File: src/rtl/gcd_operand_entry.sv
// Keypad front end for the GCD datapath: turns decimal key strokes into two
// binary operands and a start strobe held for START_LEN cycles per launch.
module gcd_operand_entry #(
  parameter int         WIDTH      = 5,
  parameter int         MAX_DIGITS = 2,
  parameter int         ACC_W      = 7,
  parameter int         START_LEN  = 1,
  parameter logic [3:0] KEY_ENTER  = 4'hA,
  parameter logic [3:0] KEY_CLEAR  = 4'hB
) (
  input  logic             CLK,
  input  logic             Reset,
  input  logic             key_valid,
  input  logic [3:0]       key_code,
  output logic [WIDTH-1:0] number1,
  output logic [WIDTH-1:0] number2,
  output logic             S,
  output logic             entry_sel,
  output logic             err
);

  localparam int DCNT_W = $clog2(MAX_DIGITS + 1);
  localparam int CNT_W  = (START_LEN > 1) ? $clog2(START_LEN) : 1;
  localparam logic [ACC_W-1:0] OP_MAX = ACC_W'((1 << WIDTH) - 1);

  typedef enum logic [1:0] {
    ST_ENT_A = 2'd0,
    ST_ENT_B = 2'd1,
    ST_START = 2'd2
  } state_t;

  state_t             state_q, state_d;
  logic [ACC_W-1:0]   acc_q, acc_d;
  logic [DCNT_W-1:0]  dcnt_q, dcnt_d;
  logic [WIDTH-1:0]   opa_q, opa_d;
  logic [WIDTH-1:0]   num1_q, num1_d;
  logic [WIDTH-1:0]   num2_q, num2_d;
  logic               err_q, err_d;
  logic [CNT_W-1:0]   cnt_q, cnt_d;

  logic entering_s, is_digit_s, is_enter_s, is_clear_s;
  logic digit_ok_s, enter_bad_s, accept_s, start_done_s;

  assign entering_s   = (state_q != ST_START);
  assign is_digit_s   = key_valid && (key_code <= 4'd9) && entering_s;
  assign is_enter_s   = key_valid && (key_code == KEY_ENTER) && entering_s;
  assign is_clear_s   = key_valid && (key_code == KEY_CLEAR) && entering_s;
  assign digit_ok_s   = is_digit_s && (dcnt_q < DCNT_W'(MAX_DIGITS));
  assign enter_bad_s  = (dcnt_q == {DCNT_W{1'b0}}) || (acc_q == {ACC_W{1'b0}}) ||
                        (acc_q > OP_MAX);
  assign accept_s     = is_enter_s && !enter_bad_s;
  assign start_done_s = (state_q == ST_START) && (cnt_q == CNT_W'(START_LEN - 1));

  always_ff @(posedge CLK) begin
    if (Reset) begin
      state_q <= ST_ENT_A;
    end else begin
      state_q <= state_d;
    end
  end

  always_comb begin
    state_d = state_q;
    case (state_q)
      ST_ENT_A: begin
        if (accept_s) begin
          state_d = ST_ENT_B;
        end else begin
          state_d = ST_ENT_A;
        end
      end
      ST_ENT_B: begin
        if (is_clear_s) begin
          state_d = ST_ENT_A;
        end else if (accept_s) begin
          state_d = ST_START;
        end else begin
          state_d = ST_ENT_B;
        end
      end
      ST_START: begin
        if (start_done_s) begin
          state_d = ST_ENT_A;
        end else begin
          state_d = ST_START;
        end
      end
      default: state_d = ST_ENT_A;
    endcase
  end

  always_comb begin
    S         = (state_q == ST_START);
    entry_sel = (state_q == ST_ENT_B);
    number1   = num1_q;
    number2   = num2_q;
    err       = err_q;
  end

  // Operand datapath; keys are already masked off while the launch is running.
  always_comb begin
    acc_d  = acc_q;
    dcnt_d = dcnt_q;
    opa_d  = opa_q;
    num1_d = num1_q;
    num2_d = num2_q;
    err_d  = err_q;
    if ((state_q == ST_START) && !start_done_s) begin
      cnt_d = cnt_q + CNT_W'(1);
    end else begin
      cnt_d = {CNT_W{1'b0}};
    end
    if (is_clear_s) begin
      acc_d  = {ACC_W{1'b0}};
      dcnt_d = {DCNT_W{1'b0}};
      opa_d  = {WIDTH{1'b0}};
      err_d  = 1'b0;
    end else if (is_enter_s) begin
      acc_d  = {ACC_W{1'b0}};
      dcnt_d = {DCNT_W{1'b0}};
      if (enter_bad_s) begin
        err_d = 1'b1;
      end else if (state_q == ST_ENT_A) begin
        opa_d = acc_q[WIDTH-1:0];
        err_d = 1'b0;
      end else begin
        num1_d = opa_q;
        num2_d = acc_q[WIDTH-1:0];
        err_d  = 1'b0;
      end
    end else if (digit_ok_s) begin
      acc_d  = (acc_q * ACC_W'(10)) + ACC_W'(key_code);
      dcnt_d = dcnt_q + DCNT_W'(1);
      err_d  = 1'b0;
    end else begin
      acc_d = acc_q;
    end
  end

  always_ff @(posedge CLK) begin
    if (Reset) begin
      acc_q  <= {ACC_W{1'b0}};
      dcnt_q <= {DCNT_W{1'b0}};
      opa_q  <= {WIDTH{1'b0}};
      num1_q <= {WIDTH{1'b0}};
      num2_q <= {WIDTH{1'b0}};
      err_q  <= 1'b0;
      cnt_q  <= {CNT_W{1'b0}};
    end else begin
      acc_q  <= acc_d;
      dcnt_q <= dcnt_d;
      opa_q  <= opa_d;
      num1_q <= num1_d;
      num2_q <= num2_d;
      err_q  <= err_d;
      cnt_q  <= cnt_d;
    end
  end

endmodule

File: config.mk
export PLATFORM = asap7
export DESIGN_NAME = gcd_operand_entry
export DESIGN_NICKNAME = d
export VERILOG_FILES = /design/src/rtl/gcd_operand_entry.sv
export SDC_FILE = /design/constraint.sdc
export NUM_CORES = 1
export LEC_CHECK = 0
export ABC_AREA = 1
export BUFFER_PORTS_ARGS = -buffer_cell BUFx2_ASAP7_75t_R
export CORE_UTILIZATION = 58
export CORNER = WC
export DETAILED_ROUTE_END_ITERATION = 8
export PLACE_DENSITY = 0.8
export SYNTH_ARGS = -nofsm -noshare
export SYNTH_HDL_FRONTEND = slang
export SYNTH_SLANG_ARGS = --single-unit
File: constraint.sdc
# times in ps, capacitances in fF
create_clock -name CLK -period 660 [get_ports CLK]
set_input_delay 198 -clock CLK [delete_from_list [all_inputs] [get_ports CLK]]
set_output_delay 198 -clock CLK [all_outputs]
set_load 1 [all_outputs]
File: asap7_excerpts/config.mk
# Excerpt of asap7/config.mk
# A value set with ?= is a default, which the design's own settings replace.
export DONT_USE_CELLS          = *x1p*_ASAP7* *xp*_ASAP7*
export DONT_USE_CELLS          += SDF* ICG*
export IO_PLACER_H             ?= M4
export IO_PLACER_V             ?= M5
export PLACE_DENSITY ?= 0.60
export MIN_ROUTING_LAYER       ?= M2
export MIN_CLK_ROUTING_LAYER   ?= M4
export MAX_ROUTING_LAYER       ?= M7
File: asap7_excerpts/tech.lef
# Excerpt of asap7/lef/asap7_tech_1x_201209.lef
LAYER M1
  TYPE ROUTING ;
  DIRECTION VERTICAL ;
  PITCH 0.036 ;
  WIDTH 0.018 ;
END M1
LAYER M2
  TYPE ROUTING ;
  DIRECTION HORIZONTAL ;
  WIDTH 0.018 ;
  PITCH 0.045 0.036 ;
END M2
LAYER M3
  TYPE ROUTING ;
  DIRECTION VERTICAL ;
  PITCH 0.036 ;
  WIDTH 0.018 ;
END M3
LAYER M4
  TYPE ROUTING ;
  DIRECTION HORIZONTAL ;
  PITCH 0.048 ;
  WIDTH 0.024 ;
END M4
LAYER M5
  TYPE ROUTING ;
  DIRECTION VERTICAL ;
  PITCH 0.048 ;
  WIDTH 0.024 ;
END M5
LAYER M6
  TYPE ROUTING ;
  DIRECTION HORIZONTAL ;
  PITCH 0.064 ;
  WIDTH 0.032 ;
END M6
LAYER M7
  TYPE ROUTING ;
  DIRECTION VERTICAL ;
  PITCH 0.064 ;
  WIDTH 0.032 ;
  TYPE ROUTING ;
  DIRECTION VERTICAL ;
END M7
# Excerpt of asap7/lef/asap7sc7p5t_28_R_1x_220121a.lef
SITE asap7sc7p5t
  CLASS CORE ;
  SIZE 0.054 BY 0.270 ;
END asap7sc7p5t
File: asap7_excerpts/setRC.tcl
# Excerpt of asap7/setRC.tcl
# Resistance in kohm and capacitance in fF, per um of wire. Final timing uses extracted values instead.
set_layer_rc -layer M2 -resistance 4.62311E-02 -capacitance 1.84542E-01
set_layer_rc -layer M3 -resistance 3.63251E-02 -capacitance 1.53955E-01
set_layer_rc -layer M4 -resistance 2.03083E-02 -capacitance 1.89434E-01
set_layer_rc -layer M5 -resistance 1.93005E-02 -capacitance 1.71593E-01
set_layer_rc -layer M6 -resistance 1.18619E-02 -capacitance 1.76146E-01
set_layer_rc -layer M7 -resistance 1.25311E-02 -capacitance 1.47030E-01
set_wire_rc -signal -resistance 3.23151E-02 -capacitance 1.73323E-01
set_wire_rc -clock -resistance 5.13971E-02 -capacitance 1.44549E-01
File: asap7_excerpts/cells.lib
/* Parts of the Liberty data used for synthesis and timing (excerpt, values as in the source).
   Cells: for some kinds of gate, the type with the most total area after synthesis of run 1. Some
   cells of the worst setup path after synthesis of run 1 are included. Some of that path's arcs
   have their delay table, with only the index points near the path's slews and loads. Of an arc's
   conditions, only those that set its delay on the path are kept. All files have the units and
   conditions of the first. Other cells, attributes and tables are omitted. */
/* asap7/lib/NLDM/asap7sc7p5t_INVBUF_RVT_SS_nldm_220122.lib.gz */
library (asap7sc7p5t_INVBUF_RVT_SS_nldm_211120) {
  delay_model : table_lookup;
  capacitive_load_unit (1,ff);
  leakage_power_unit : "1pW";
  time_unit : "1ps";
  voltage_unit : "1V";
  nom_temperature : 100;
  nom_voltage : 0.63;
  operating_conditions (PVT_0P63V_100C) {
    process : 1;
    temperature : 100;
    voltage : 0.63;
  }
  lu_table_template (delay_template_7x7_x1) {
    variable_1 : input_net_transition;
    variable_2 : total_output_net_capacitance;
  }
  cell (BUFx6f_ASAP7_75t_R) {
    area : 0.1458;
    pin (Y) {
      direction : output;
      function : "A";
      timing () {
        related_pin : "A";
        timing_sense : positive_unate;
        timing_type : combinational;
        cell_rise (delay_template_7x7_x1) {
          index_1 ("10, 20, 40");
          index_2 ("2.88, 5.76");
          values ( \
            "22.4354, 26.2877", \
            "26.0903, 29.8465", \
            "32.6793, 36.4116" \
          );
        }
      }
    }
    pin (A) {
      direction : input;
      capacitance : 1.11924;
      rise_capacitance : 1.11924;
      fall_capacitance : 1.11802;
    }
  }
  cell (INVx1_ASAP7_75t_R) {
    area : 0.04374;
    leakage_power () {
      value : 707.158;
    }
    pin (Y) {
      direction : output;
      function : "!A";
      timing () {
        related_pin : "A";
        timing_sense : negative_unate;
        timing_type : combinational;
        cell_fall (delay_template_7x7_x1) {
          index_1 ("40, 80, 160");
          index_2 ("0.72, 1.44, 2.88, 5.76");
          values ( \
            "17.9629, 23.5335, 31.9242, 45.8725", \
            "24.2246, 32.2549, 44.0278, 61.344", \
            "32.7812, 43.8698, 60.0924, 84.6722" \
          );
        }
      }
    }
    pin (A) {
      direction : input;
      capacitance : 0.578766;
      rise_capacitance : 0.578766;
      fall_capacitance : 0.578112;
    }
  }
}
/* asap7/lib/NLDM/asap7sc7p5t_OA_RVT_SS_nldm_211120.lib.gz */
library (asap7sc7p5t_OA_RVT_SS_nldm_211120) {
  lu_table_template (delay_template_7x7_x1) {
    variable_1 : input_net_transition;
    variable_2 : total_output_net_capacitance;
  }
  cell (OA211x2_ASAP7_75t_R) {
    area : 0.11664;
    pin (Y) {
      direction : output;
      function : "(A1 * B * C) + (A2 * B * C)";
      timing () {
        related_pin : "A1";
        timing_sense : positive_unate;
        timing_type : combinational;
        cell_rise (delay_template_7x7_x1) {
          index_1 ("5, 10, 20, 40");
          index_2 ("1.44, 2.88");
          values ( \
            "37.8339, 44.3584", \
            "39.2214, 45.7299", \
            "42.1827, 48.7102", \
            "48.538, 54.9962" \
          );
        }
      }
    }
    pin (A1) {
      direction : input;
      capacitance : 0.452518;
      rise_capacitance : 0.450054;
      fall_capacitance : 0.452518;
    }
    pin (A2) {
      direction : input;
      capacitance : 0.481403;
      rise_capacitance : 0.481403;
      fall_capacitance : 0.480953;
    }
    pin (B) {
      direction : input;
      capacitance : 0.364942;
      rise_capacitance : 0.364942;
      fall_capacitance : 0.359935;
    }
    pin (C) {
      direction : input;
      capacitance : 0.375156;
      rise_capacitance : 0.375156;
      fall_capacitance : 0.368269;
    }
  }
  cell (OAI21x1_ASAP7_75t_R) {
    area : 0.11664;
    leakage_power () {
      value : 1909.21;
    }
    pin (Y) {
      direction : output;
      function : "(!A1 * !A2) + (!B)";
    }
    pin (A1) {
      direction : input;
      capacitance : 1.02824;
      rise_capacitance : 1.02824;
      fall_capacitance : 1.01848;
    }
    pin (A2) {
      direction : input;
      capacitance : 0.874367;
      rise_capacitance : 0.874367;
      fall_capacitance : 0.872499;
    }
    pin (B) {
      direction : input;
      capacitance : 1.16756;
      rise_capacitance : 1.16664;
      fall_capacitance : 1.16756;
    }
  }
}
/* asap7/lib/NLDM/asap7sc7p5t_SEQ_RVT_SS_nldm_220123.lib */
library (asap7sc7p5t_SEQ_RVT_SS_nldm_220123) {
  cell (DFFHQNx1_ASAP7_75t_R) {
    area : 0.2916;
    leakage_power () {
      value : 3148.24;
    }
    pin (QN) {
      direction : output;
      function : "IQN";
    }
    pin (CLK) {
      direction : input;
      capacitance : 0.446638;
      rise_capacitance : 0.446567;
      fall_capacitance : 0.446638;
    }
    pin (D) {
      direction : input;
      capacitance : 0.524726;
      rise_capacitance : 0.524726;
      fall_capacitance : 0.518657;
    }
    ff (IQN,IQNN) {
      clocked_on : "CLK";
      next_state : "!D";
    }
  }
}
/* asap7/lib/NLDM/asap7sc7p5t_SIMPLE_RVT_SS_nldm_211120.lib.gz */
library (asap7sc7p5t_SIMPLE_RVT_SS_nldm_211120) {
  lu_table_template (delay_template_7x7_x1) {
    variable_1 : input_net_transition;
    variable_2 : total_output_net_capacitance;
  }
  cell (AND2x4_ASAP7_75t_R) {
    area : 0.1458;
    leakage_power () {
      value : 4516.92;
    }
    pin (Y) {
      direction : output;
      function : "(A * B)";
    }
    pin (A) {
      direction : input;
      capacitance : 0.952813;
      rise_capacitance : 0.952813;
      fall_capacitance : 0.933266;
    }
    pin (B) {
      direction : input;
      capacitance : 0.914873;
      rise_capacitance : 0.914334;
      fall_capacitance : 0.914873;
    }
  }
  cell (FAx1_ASAP7_75t_R) {
    area : 0.20412;
    pin (CON) {
      direction : output;
      function : "(!A * !B) + (!A * !CI) + (!B * !CI)";
    }
    pin (SN) {
      direction : output;
      function : "(A * B * !CI) + (A * !B * CI) + (!A * B * CI) + (!A * !B * !CI)";
      timing () {
        related_pin : "CON";
        timing_sense : negative_unate;
        timing_type : combinational_fall;
        when : "(A * B * !CI)";
        cell_fall (delay_template_7x7_x1) {
          index_1 ("40, 80, 160");
          index_2 ("0.72, 1.44");
          values ( \
            "24.0216, 30.1571", \
            "32.0357, 40.5144", \
            "42.3928, 54.2927" \
          );
        }
      }
    }
    pin (A) {
      direction : input;
      capacitance : 1.68142;
      rise_capacitance : 1.68142;
      fall_capacitance : 1.67812;
    }
    pin (B) {
      direction : input;
      capacitance : 1.83977;
      rise_capacitance : 1.83875;
      fall_capacitance : 1.83977;
    }
    pin (CI) {
      direction : input;
      capacitance : 1.3961;
      rise_capacitance : 1.3915;
      fall_capacitance : 1.3961;
    }
  }
  cell (NOR2x1_ASAP7_75t_R) {
    area : 0.08748;
    pin (Y) {
      direction : output;
      function : "(!A * !B)";
      timing () {
        related_pin : "B";
        timing_sense : negative_unate;
        timing_type : combinational;
        cell_fall (delay_template_7x7_x1) {
          index_1 ("20, 40, 80");
          index_2 ("1.44, 2.88, 5.76");
          values ( \
            "19.281, 26.4083, 40.5106", \
            "25.8017, 33.9297, 48.0459", \
            "35.2207, 46.3748, 63.4005" \
          );
        }
      }
    }
    pin (A) {
      direction : input;
      capacitance : 0.940205;
      rise_capacitance : 0.913092;
      fall_capacitance : 0.940205;
    }
    pin (B) {
      direction : input;
      capacitance : 0.955654;
      rise_capacitance : 0.955654;
      fall_capacitance : 0.953931;
    }
  }
  cell (NOR2x2_ASAP7_75t_R) {
    area : 0.1458;
    leakage_power () {
      value : 2705.06;
    }
    pin (Y) {
      direction : output;
      function : "(!A * !B)";
    }
    pin (A) {
      direction : input;
      capacitance : 1.81013;
      rise_capacitance : 1.75854;
      fall_capacitance : 1.81013;
    }
    pin (B) {
      direction : input;
      capacitance : 1.92722;
      rise_capacitance : 1.92722;
      fall_capacitance : 1.9247;
    }
  }
}
# Use of the excerpt's cells after synthesis of run 1
# synth_cell_usage
cell_type,count,area_um2
DFFHQNx1,28,8.165
NOR2x2,18,2.624
OAI21x1,19,2.216
AND2x4,15,2.187
INVx1,35,1.531
BUFx6f,7,1.021
NOR2x1,9,0.787
FAx1,3,0.612
OA211x2,4,0.467
other types (21),55,6.284
all cells,193,25.894

# Slew, load and delay along the worst setup path after synthesis of run 1
# Ideal clock, no wire load.
# synth_path_start
path_kind,input -> register
input_arrival_ps,198.0
# synth_arcs
cell_type,arc,edges,input_slew_ps,fanout,load_cap_fF,arc_delay_ps,out_arrival_ps
INVx1,A -> Y,fall -> rise,0.0,3,1.96,16.1,214.1
NOR2x1,B -> Y,rise -> fall,31.3,2,1.91,25.5,239.6
FAx1,CI -> CON,fall -> rise,39.9,3,2.51,61.5,301.2
INVx1,A -> Y,rise -> fall,106.4,1,1.84,39.8,340.9
FAx1,B -> CON,fall -> rise,43.0,1,0.78,43.0,383.9
FAx1,CON -> SN,rise -> fall,59.7,1,0.58,26.5,410.4
INVx1,A -> Y,fall -> rise,36.6,1,0.45,16.9,427.3
OA211x2,A1 -> Y,rise -> rise,19.1,1,1.12,40.5,467.8
BUFx6f,A -> Y,rise -> rise,22.0,1,0.52,23.7,491.5
# synth_path_end
arrival_ps,491.5
t_required_ps,633.1
path_slack_ps,141.6

==> results.py, run 1 <==
metrics = {
    "logic_synthesis": {
        "yosysTopAreaCellShare_pct": 31.5,
        "synthArstFlopShare_pct": 0,
        "synth_ff_type": "DFFHQNx1",
        "yosys.area.top_type": "DFFHQNx1",
        "yosys-top-cells-count": "35 x INVx1, 28 x DFFHQNx1, 19 x OAI21x1",
        "synthTopCellsByArea": "DFFHQNx1 32%, NOR2x2 10%, OAI21x1 8.6%, AND2x4 8.4%, INVx1 5.9%",
        "ys_warn_count": 1,
        "syn_inst": 193,
        "synth_most_common_cell": "INVx1",
        "seq_area_frac_synth_pct": 31.5,
        "synth_fp_nets": 203,
        "synth_cell_types": 30,
        "syn-mean-instance-area_um2": 0.134,
        "synth_area_um2": 25.9,
        "yosys_register_bits": 28,
    },
    "detailed_routing": {
        "first_pass_iters": 2,
        "via_per_inst": 5.71,
        "wl_m4_um": 23,
        "wl_m2_um": 131,
        "num_vias": 1467,
        "wl_per_cell_um": 1.34,
        "drt_iter0_markers": 21,
        "route.detailed.drc": 0,
        "totalWireLength_um": 345,
        "wl_m3_um": 181,
        "ant_nets": 0,
    },
    "timing": {
        "tns_ps": 0,
        "period_needed_ps": 501,
        "timing.slew.headroom_pct": 38.9,
        "hold_viol_final": 0,
        "post-route-period-util_pct": 75.9,
        "fmax_mhz": 2000,
        "drv_slew": 0,
        "worst_pin_slew_ps": 195,
        "fin_hold_ws_ps": 88.3,
        "setup_violations": 0,
        "rsz0062_at_grt": "false",
        "finClkSkew_ps": 8.34,
    },
    "cells_and_area": {
        "drive_gt1_share_pct": 38.8,
        "diodes": 0,
        "nNetsFinal": 220,
        "area_growth_pct": 7.94,
    },
    "die": {
        "io_pins": 20,
        "die_y_um": 8.68,
        "design.die.area_um2": 75.4,
        "initial_core_util_pct": 60.2,
        "die_x_um": 8.68,
        "core_area_um2": 43.0,
        "row_count": 24,
    },
    "grt": {
        "overflow": 0,
        "track_usage_pct": 6.03,
        "grt_pass1_wl_um": 604,
        "grt_max_degree": 21,
        "grt_pass1_vias": 1512,
    },
    "setup_path": {
        "worstSetupEndpointType": "output pin",
        "critPathArrivalTime_ps": 303,
        "startpoint": "state_q[1]$_SDFF_PP0_",
        "critPathMaxFanout": 4,
        "worst-endpoint-required_ps": 462,
        "rr_worst_depth": 7,
        "timing.rr.start": "acc_q[1]$_SDFFE_PP0P_",
        "critical_path_class": "reg2out",
        "critPathLaunchType": "flip-flop",
    },
    "pwr": {
        "power.density_nw_per_um2": 2800,
        "switching_share_pct": 31.0,
        "p_comb_share_pct": 24.5,
        "irDropWorstVdd_v": 0.000896,
        "power_frac_seq_pct": 54.5,
        "p_int_uw": 53.6,
        "p_leak_uw": 0.363,
        "p_sw_uw": 24.2,
        "pwr-share-clk_pct": 21.1,
    },
    "clock_tree": {
        "path_clk_slew_ps": 78,
        "clockRootBuffer": "BUFx2",
        "cts.htree.levels": 1,
        "postCtsSetupRepairBufs": 0,
        "cts_buffers": 3,
        "hold_buffers": 0,
        "cts_max_path_buffers": 2,
        "cts_sinks": 28,
        "cts_resized": 0,
        "clock_latency_ps": 78,
        "cts_tree": "done",
    },
    "worst_hold_path": {
        "hp-start": "dcnt_q[1]$_SDFFE_PP0P_",
        "whs_path_depth": 1,
        "hp-class": "reg2reg",
    },
    "place": {
        "dp_hpwl_um": 287,
        "numPortBuffers": 19,
        "place_congestion": 0.493,
    },
    "job": {
        "drv_cap": 0,
    },
    "run_status": {
        "status": "finished, final reports clean",
    },
}
[critical path, stage by stage (launching register included)]
cell and delay [ps]:
DFFHQNx1 119, INVx1 35, NOR2x1 31, BUFx2 39
[flip-flops by register name (all words and copies together), names as in the netlist]
register / count
err: 1
state_q: 2
opa_q: 5
dcnt_q: 2
number2: 5
number1: 5
acc_q: 7
cnt_q: 1
[cell type report]
| cell class | count | area, um^2 |
|---|---|---|
| flip-flops and latches | 28 | 8.16 |
| fillers | 217 | 15.1 |
| well taps | 48 | 1.40 |
| inverters | 38 | 1.81 |
| multi-input cells | 119 | 14.9 |
| repair buffers | 19 | 1.39 |
| tie cells | 1 | 0.0437 |
| clock inverters | 1 | 0.0729 |
| clock buffers | 3 | 0.219 |
[per-layer routing]
metal	up-vias	part of all wire, %	track usage [%]
M7	-	0	0
M6	0	0	0
M5	0	2.6	1.75
M4	9	6.7	1.62
M3	47	52	13.3
M2	799	38	12.3
M1	612	-	-
[placed cells by master (no fill, tap or decap)]
cell type	instances
INVx1	35
DFFHQNx1	28
BUFx2	22
OAI21x1	19
NOR2x2	18
AND2x4	15
AOI21x1	12
NOR2x1	9
NAND2x1	9
AO21x1	6
AND2x2	5
XOR2x2	4
OA211x2	4
OR2x2	3
FAx1	3
INVx3	2
NAND3x1	2
OR3x1	1
NAND2x2	1
AND3x1	1
NOR3x2	1
INVx8	1
INVx2	1
NAND3x2	1
AOI22x1	1
OA21x2	1
AOI211x1	1
AND3x2	1
XNOR2x2	1
TIELOx1	1
[power groups by stage]
stage          sequential, uW  combinational, uW  clock [uW]
2_1_floorplan            44.0               18.1           0
3_3_place_gp             44.2               18.8           0
3_5_place_dp             44.2               19.1           0
4_1_cts                  42.6               19.2        16.6
5_1_grt                  42.7               20.1        17.5
6_report                 42.6               19.1        16.5
[path summary, 6_finish.rpt]
check                                         endpoint  slack, ps
worst min-delay path            dcnt_q[1]$_SDFFE_PP0P_         88
worst max-delay path                         entry_sel        159
worst max register to register   acc_q[6]$_SDFFE_PP0P_        201
worst min register to register  dcnt_q[1]$_SDFFE_PP0P_         88
[cells by family after synthesis]
group,synth area share [%]
DFF,31.5
and+or+nand+nor,32.5
adders and majority gates,2.36
AOI/OAI and AO/OA,19.4
other,0.169
xor gates and xnor gates,3.10
buffers and inverters,10.9
[through the flow]
stage	utilization, %	total power, uW	cells	area [um^2]	setup WS [ps]
2_1_floorplan	-	62.1	193	25.9	142
3_3_place_gp	64.3	63.0	253	27.7	111
3_5_place_dp	64.3	63.3	253	27.7	99.0
4_1_cts	64.9	78.3	257	27.9	159
5_1_grt	64.9	80.3	257	27.9	149
6_report	64.9	78.2	257	27.9	159
Power figures use the tool's default switching activity.
==> inputs of run 2 (changes only) <==
--- a/config.mk
+++ b/config.mk
@@ -7,10 +7,10 @@
 export LEC_CHECK = 0
 export ABC_AREA = 1
 export BUFFER_PORTS_ARGS = -buffer_cell BUFx2_ASAP7_75t_R
-export CORE_UTILIZATION = 58
+export CORE_UTILIZATION = 53
 export CORNER = WC
 export DETAILED_ROUTE_END_ITERATION = 8
-export PLACE_DENSITY = 0.8
+export PLACE_DENSITY = 0.77
 export SYNTH_ARGS = -nofsm -noshare
 export SYNTH_HDL_FRONTEND = slang
 export SYNTH_SLANG_ARGS = --single-unit
==> constraint.sdc (replaced) <==
# times in ps, capacitances in fF
create_clock -name CLK -period 430 [get_ports CLK]
set_input_delay 129 -clock CLK [delete_from_list [all_inputs] [get_ports CLK]]
set_output_delay 129 -clock CLK [all_outputs]
set_load 1 [all_outputs]
==> run 2 against run 1 <==
Against the previous run: die area rose by 7.2%; flip-flop and latch count did not move; core utilization fell by 0.69 points; cell count rose by 8.9%; register-to-register slack got worse by 180 ps; global-route usage barely moved; critical path depth did not move; total power rose by 57%; non-clock buffer count rose by 21; first-iteration DRC count fell by 4.8%; via count rose by 2.2%; largest power group unchanged.
==> results.py, run 2 (same netlist as run 1, synthesis figures left out) <==
metrics = {
    "die": {
        "io_pins": 20,
        "die_x_um": 8.99,
        "initial_core_util_pct": 55.5,
        "design.die.area_um2": 80.8,
        "row_count": 25,
        "die_y_um": 8.99,
        "core_area_um2": 46.7,
    },
    "detailed_routing": {
        "num_vias": 1500,
        "first_pass_iters": 3,
        "wl_m4_um": 23,
        "wl_per_cell_um": 1.25,
        "wl_m3_um": 172,
        "wl_m2_um": 144,
        "totalWireLength_um": 350,
        "drt_iter0_markers": 20,
        "ant_nets": 0,
        "route.detailed.drc": 0,
        "via_per_inst": 5.36,
    },
    "cells_and_area": {
        "fin_util_pct": 64.3,
        "area_growth_pct": 15.8,
        "nNetsFinal": 241,
        "regMostFlops": "acc_q",
        "largest_reg_flops": 7,
        "final_cell_mix": "36 x BUFx2, 33 x INVx1, 28 x DFFHQNx1, 19 x NOR2x2, 19 x OAI21x1",
        "drive_gt1_share_pct": 45.7,
        "nFillCells": 247,
        "layout_commonest_cell": "BUFx2",
        "diodes": 0,
    },
    "clock_tree": {
        "cts.htree.levels": 1,
        "clock_latency_ps": 80,
        "cts_buffers": 3,
        "cts_max_path_buffers": 2,
        "hold_buffers": 0,
        "cts_sinks": 28,
        "path_clk_slew_ps": 76,
        "cts_tree": "done",
        "clockRootBuffer": "BUFx2",
    },
    "setup_path": {
        "max_stage_delay_ps": 115,
        "cp_num_buf_inv": 2,
        "worstSetupEndpointType": "output pin",
        "startpoint": "state_q[1]$_SDFF_PP0_",
        "rr_worst_depth": 7,
        "cp_top_family": "flip-flops",
        "worst_path_max_delay_cell": "DFFHQNx1",
        "critPathArrivalTime_ps": 292,
        "critPathLaunchType": "flip-flop",
        "worst-endpoint-required_ps": 301,
        "rrSetupSlack_ps": 18,
        "critPathMaxFanout": 3,
        "crit_chain": "INVx1 > NOR2x1 > BUFx3",
        "timing.rr.start": "acc_q[0]$_SDFFE_PP0P_",
        "critical_path_class": "reg2out",
        "timing.rr.end": "acc_q[3]$_SDFFE_PP0P_",
    },
    "timing": {
        "setup_violations": 0,
        "layout_setup_ws_ps": 8.72,
        "post-route-period-util_pct": 98.0,
        "timing.slew.headroom_pct": 60.7,
        "rsz0062_at_grt": "true",
        "fmax_mhz": 2370,
        "period_needed_ps": 421,
        "drv_slew": 0,
        "finClkSkew_ps": 8.58,
        "worst_pin_slew_ps": 126,
        "hold_viol_final": 0,
    },
    "job": {
        "drv_cap": 0,
    },
    "pwr": {
        "irDropWorstVdd_v": 0.00130,
        "p_leak_uw": 0.411,
        "power.density_nw_per_um2": 4100,
    },
    "worst_hold_path": {
        "whs_path_depth": 3,
        "hp-class": "in2reg",
        "hp-start": "Reset",
        "holdPathEnd": "state_q[0]$_SDFF_PP0_",
    },
    "place": {
        "place_ws_ps": -16.0,
        "numPortBuffers": 19,
        "dp_hpwl_um": 284,
        "place_congestion": 0.491,
    },
    "grt": {
        "grt_max_degree": 17,
        "track_usage_pct": 6.04,
        "grt_pass1_wl_um": 611,
        "overflow": 0,
        "grt_pass1_vias": 1474,
    },
    "run_status": {
        "status": "finished, final reports clean",
    },
}
run 2: changes by cell type in the layout (fill, tap and decap cells not counted), sizes merged:
cell,before,now
BUF,22,43
run 2: power by group:
part	internal [uW]	switching [uW]	total (uW)	leakage, uW
sequential	63.1	1.53	64.7	0.0729
combinational	14.8	17.7	32.8	0.335
clock	6.58	18.7	25.3	0.00389
run 2: worst max-delay path by stage:
stage	end	slack (ps)	cells after the start
CTS	entry_sel	0.5	3
global route	entry_sel	-6	3
floorplan	acc_q[3]$_SDFFE_PP0P_	1	8
global placement	acc_q[3]$_SDFFE_PP0P_	-11	8
detailed placement	acc_q[3]$_SDFFE_PP0P_	-16	8
finish	entry_sel	9	3
run 2: worst min-delay path: stages:
cell	delay, ps
BUFx2	27
AO21x1	30
AOI21x1	14
run 2: routing by layer:
metal | vias to the layer above | GRT usage, % | part of all wire [%]
M1 | 654 | - | -
M6 | 0 | 0 | 0
M3 | 39 | 11.6 | 49
M4 | 13 | 1.99 | 6.6
M7 | - | 0 | 0
M5 | 0 | 2.09 | 2.9
M2 | 794 | 13.7 | 41
run 2: stage by stage:
| step | instance area, um^2 | total power [uW] | TNS (ps) | hold WS [ps] | instances |
|---|---|---|---|---|---|
| 2_1_floorplan | 26.0 | 95.4 | 0 | 84.8 | 193 |
| 3_3_place_gp | 29.2 | 99.0 | -29.1 | 89.8 | 270 |
| 3_5_place_dp | 29.2 | 99.2 | -44.5 | 89.7 | 270 |
| 4_1_cts | 29.8 | 123 | 0 | 84.9 | 278 |
| 5_1_grt | 30.0 | 127 | -6.08 | 81.8 | 280 |
| 6_report | 30.0 | 123 | 0 | 84.7 | 280 |
run 2: cell type report:
class                      count  area [um^2]  share of cell area, %
clock buffer                   3        0.219                  0.730
clock inverter                 1       0.0729                  0.243
inverter                      38         1.85                   6.18
multi-input combinational    119         14.9                   49.8
sequential                    28         8.16                   27.2
tap                           50         1.46                   4.86
tie                            1       0.0437                  0.146
timing repair buffer          40         3.25                   10.8
run 2: what timing repair did:
action / in CTS / in global routing
pin swaps: 1 / 1
gates resized for setup: 0 / 2
setup endpoints to repair: 3 / 2
setup buffers: 4 / 2
==> inputs of run 3 (changes only) <==
--- a/config.mk
+++ b/config.mk
@@ -5,12 +5,13 @@
 export SDC_FILE = /design/constraint.sdc
 export NUM_CORES = 1
 export LEC_CHECK = 0
-export ABC_AREA = 1
 export BUFFER_PORTS_ARGS = -buffer_cell BUFx2_ASAP7_75t_R
-export CORE_UTILIZATION = 53
+export CORE_UTILIZATION = 52
 export CORNER = WC
 export DETAILED_ROUTE_END_ITERATION = 8
 export PLACE_DENSITY = 0.77
+export RECOVER_POWER = 50
+export SETUP_SLACK_MARGIN = 5.0
 export SYNTH_ARGS = -nofsm -noshare
 export SYNTH_HDL_FRONTEND = slang
 export SYNTH_SLANG_ARGS = --single-unit
==> run 3 against run 2 <==
Against the previous run: sequential share of layout area grew 4.0 points; combinational power is 17% lower; via count fell by 6.5%; total power down 3.9%; hold slack worse by 3.0 ps; core utilization down 3.0 points; non-clock buffer count shrank 4; setup slack gained 4.6 ps; critical path depth rose by 4; register-to-register slack got worse by 4 ps; largest cell class unchanged; first-iteration DRC count grew 70%; cell count shrank 15%.
==> results.py, run 3 <==
metrics = {
    "logic_synthesis": {
        "synthArstFlopShare_pct": 0,
        "seq_area_frac_synth_pct": 35.5,
        "synth_ff_type": "DFFHQNx1",
        "synth_cell_types": 31,
        "synth_most_common_cell": "DFFHQNx1",
        "synth_area_um2": 23.0,
        "syn-mean-instance-area_um2": 0.138,
        "syn_inst": 167,
        "synthTopCellsByArea": "DFFHQNx1 36%, AOI211x1 12%, AND4x1 6.7%, INVx1 5.1%, BUFx2 3.8%",
        "synth_fp_nets": 177,
        "yosysTopAreaCellShare_pct": 35.5,
        "yosys_register_bits": 28,
        "yosys.area.top_type": "DFFHQNx1",
        "yosys-top-cells-count": "28 x DFFHQNx1, 27 x INVx1, 16 x AOI211x1",
        "ys_warn_count": 1,
    },
    "cells_and_area": {
        "regArea_um2": 8.16,
        "nFillCells": 214,
        "drive_gt1_share_pct": 38.9,
        "nNetsFinal": 201,
        "area_growth_pct": 13.8,
        "regMostFlops": "acc_q",
        "largest_reg_flops": 7,
        "final_cell_mix": "32 x BUFx2, 28 x DFFHQNx1, 26 x INVx1, 16 x AOI211x1, 15 x AND4x1",
        "fin_util_pct": 61.3,
        "multiInputGateArea_um2": 12.2,
        "layout_commonest_cell": "BUFx2",
        "diodes": 0,
    },
    "die": {
        "initial_core_util_pct": 53.8,
        "die_y_um": 8.65,
        "io_pins": 20,
        "design.die.area_um2": 74.8,
        "row_count": 24,
        "die_x_um": 8.65,
        "core_area_um2": 42.7,
    },
    "run_status": {
        "status": "finished, final reports clean",
    },
    "detailed_routing": {
        "via_per_inst": 5.89,
        "route.detailed.drc": 0,
        "maxUsedRoutingLayer": "M5",
        "drt_iter0_markers": 34,
        "wl_per_cell_um": 1.41,
        "wl_m3_um": 176,
        "wl_m2_um": 131,
        "wl_m4_um": 17,
        "totalWireLength_um": 336,
        "num_vias": 1403,
        "first_pass_iters": 2,
        "ant_nets": 0,
    },
    "clock_tree": {
        "cts_sinks": 28,
        "cts.htree.levels": 1,
        "cts_max_path_buffers": 2,
        "cts_tree": "done",
        "path_clk_slew_ps": 70,
        "hold_buffers": 0,
        "clock_latency_ps": 76,
        "clockRootBuffer": "BUFx2",
        "cts_buffers": 3,
    },
    "setup_path": {
        "critical_path_class": "reg2reg",
        "critPathMaxFanout": 3,
        "worstSetupEndpointType": "flip-flop",
        "critPathArrivalTime_ps": 480,
        "critPathLaunchType": "flip-flop",
        "worst-endpoint-required_ps": 493,
    },
    "grt": {
        "overflow": 0,
        "grt_pass1_vias": 1440,
        "grt_pass1_wl_um": 592,
        "track_usage_pct": 5.93,
        "grt_max_degree": 18,
    },
    "place": {
        "dp_hpwl_um": 269,
        "numPortBuffers": 19,
        "place_congestion": 0.490,
    },
    "timing": {
        "setup_violations": 0,
        "hold_viol_final": 0,
        "timing.slew.headroom_pct": 56.7,
        "worst_pin_slew_ps": 139,
        "drv_slew": 0,
        "rsz0062_at_grt": "true",
        "fmax_mhz": 2400,
        "post-route-period-util_pct": 96.9,
        "period_needed_ps": 417,
        "finClkSkew_ps": 7.87,
    },
    "pwr": {
        "irDropWorstVdd_v": 0.00137,
        "p_leak_uw": 0.319,
        "power.density_nw_per_um2": 4510,
        "p_total_uw": 118,
    },
    "worst_hold_path": {
        "hp-class": "reg2reg",
    },
    "job": {
        "drv_cap": 0,
    },
}
## run 3: layout make-up
| type | instances | share of cell area [%] |
|---|---|---|
| Multi-Input combinational cell | 94 | 46.5 |
| Sequential cell | 28 | 31.2 |
| Timing Repair Buffer | 36 | 10.9 |
| Tap cell | 48 | 5.35 |
| Inverter | 27 | 4.57 |
| Clock buffer | 4 | 1.28 |
| Tie cell | 1 | 0.167 |
## run 3: kinds of logic (layout without fill, tap and decap cells)
| family | Yosys count | in the layout | share of synthesized area (%) |
|---|---|---|---|
| AO/OA/AOI/OAI | 36 | 36 | 22.0 |
| flip-flops | 28 | 28 | 35.5 |
| buffers and inverters | 44 | 67 | 12.0 |
| AND/OR/NAND/NOR | 44 | 44 | 20.0 |
| other | 1 | 1 | 0.190 |
| XOR/XNOR | 9 | 9 | 6.47 |
| adder cells (fa/ha/maj) | 5 | 5 | 3.81 |
## run 3: power breakdown
group          switching [uW]  internal, uW
registers                1.40          63.1
clock network            17.2          8.96
logic                    13.5          13.5
total                    32.2          85.5
## run 3: worst max-delay path, stage by stage (launching register included)
cell	delay, ps
DFFHQNx1	114
NOR2x2	32
FAx1	54
XNOR2x1	49
XNOR2x1	26
OR3x1	55
XNOR2x2	47
AO21x1	26
## run 3: per-layer routing
layer / vias to the layer above / global-route usage, %
M7: - / 0
M6: 0 / 0
M5: 0 / 1.82
M4: 14 / 1.63
M3: 46 / 12.5
M2: 749 / 12.7
M1: 594 / -
## run 3: timing repair
| item | in CTS | in global routing |
|---|---|---|
| gates cloned | 0 | 0 |
| setup endpoints to repair | 2 | 19 |
| setup buffers | 2 | 2 |
| resized for setup | 0 | 4 |
| pin swaps | 1 | 4 |
## run 3: path summary, 6_finish.rpt
check | end | slack [ps] | cells past startpoint | from
worst max register to register | acc_q[6]$_SDFFE_PP0P_ | 13 | 7 | acc_q[0]$_SDFFE_PP0P_
worst max-delay path | acc_q[6]$_SDFFE_PP0P_ | 13 | 7 | acc_q[0]$_SDFFE_PP0P_
worst min-delay path | opa_q[2]$_SDFFE_PP0P_ | 82 | 1 | opa_q[2]$_SDFFE_PP0P_
worst min register to register | opa_q[2]$_SDFFE_PP0P_ | 82 | 1 | opa_q[2]$_SDFFE_PP0P_
## run 3: through the flow
stage / setup TNS (ps) / worst slack [ps] / area, um^2 / cells / hold WS, ps
after floorplan: -5.55 / -5.55 / 23.1 / 167 / 81.4
final: 0 / 13.3 / 26.2 / 238 / 81.7
after global placement: -4.46 / -4.46 / 25.4 / 230 / 84.5
after detailed placement: -15.8 / -14.7 / 25.4 / 230 / 83.6
after global routing: 0 / 0.543 / 26.2 / 238 / 81.7
after CTS: 0 / 0.270 / 25.9 / 236 / 82.5
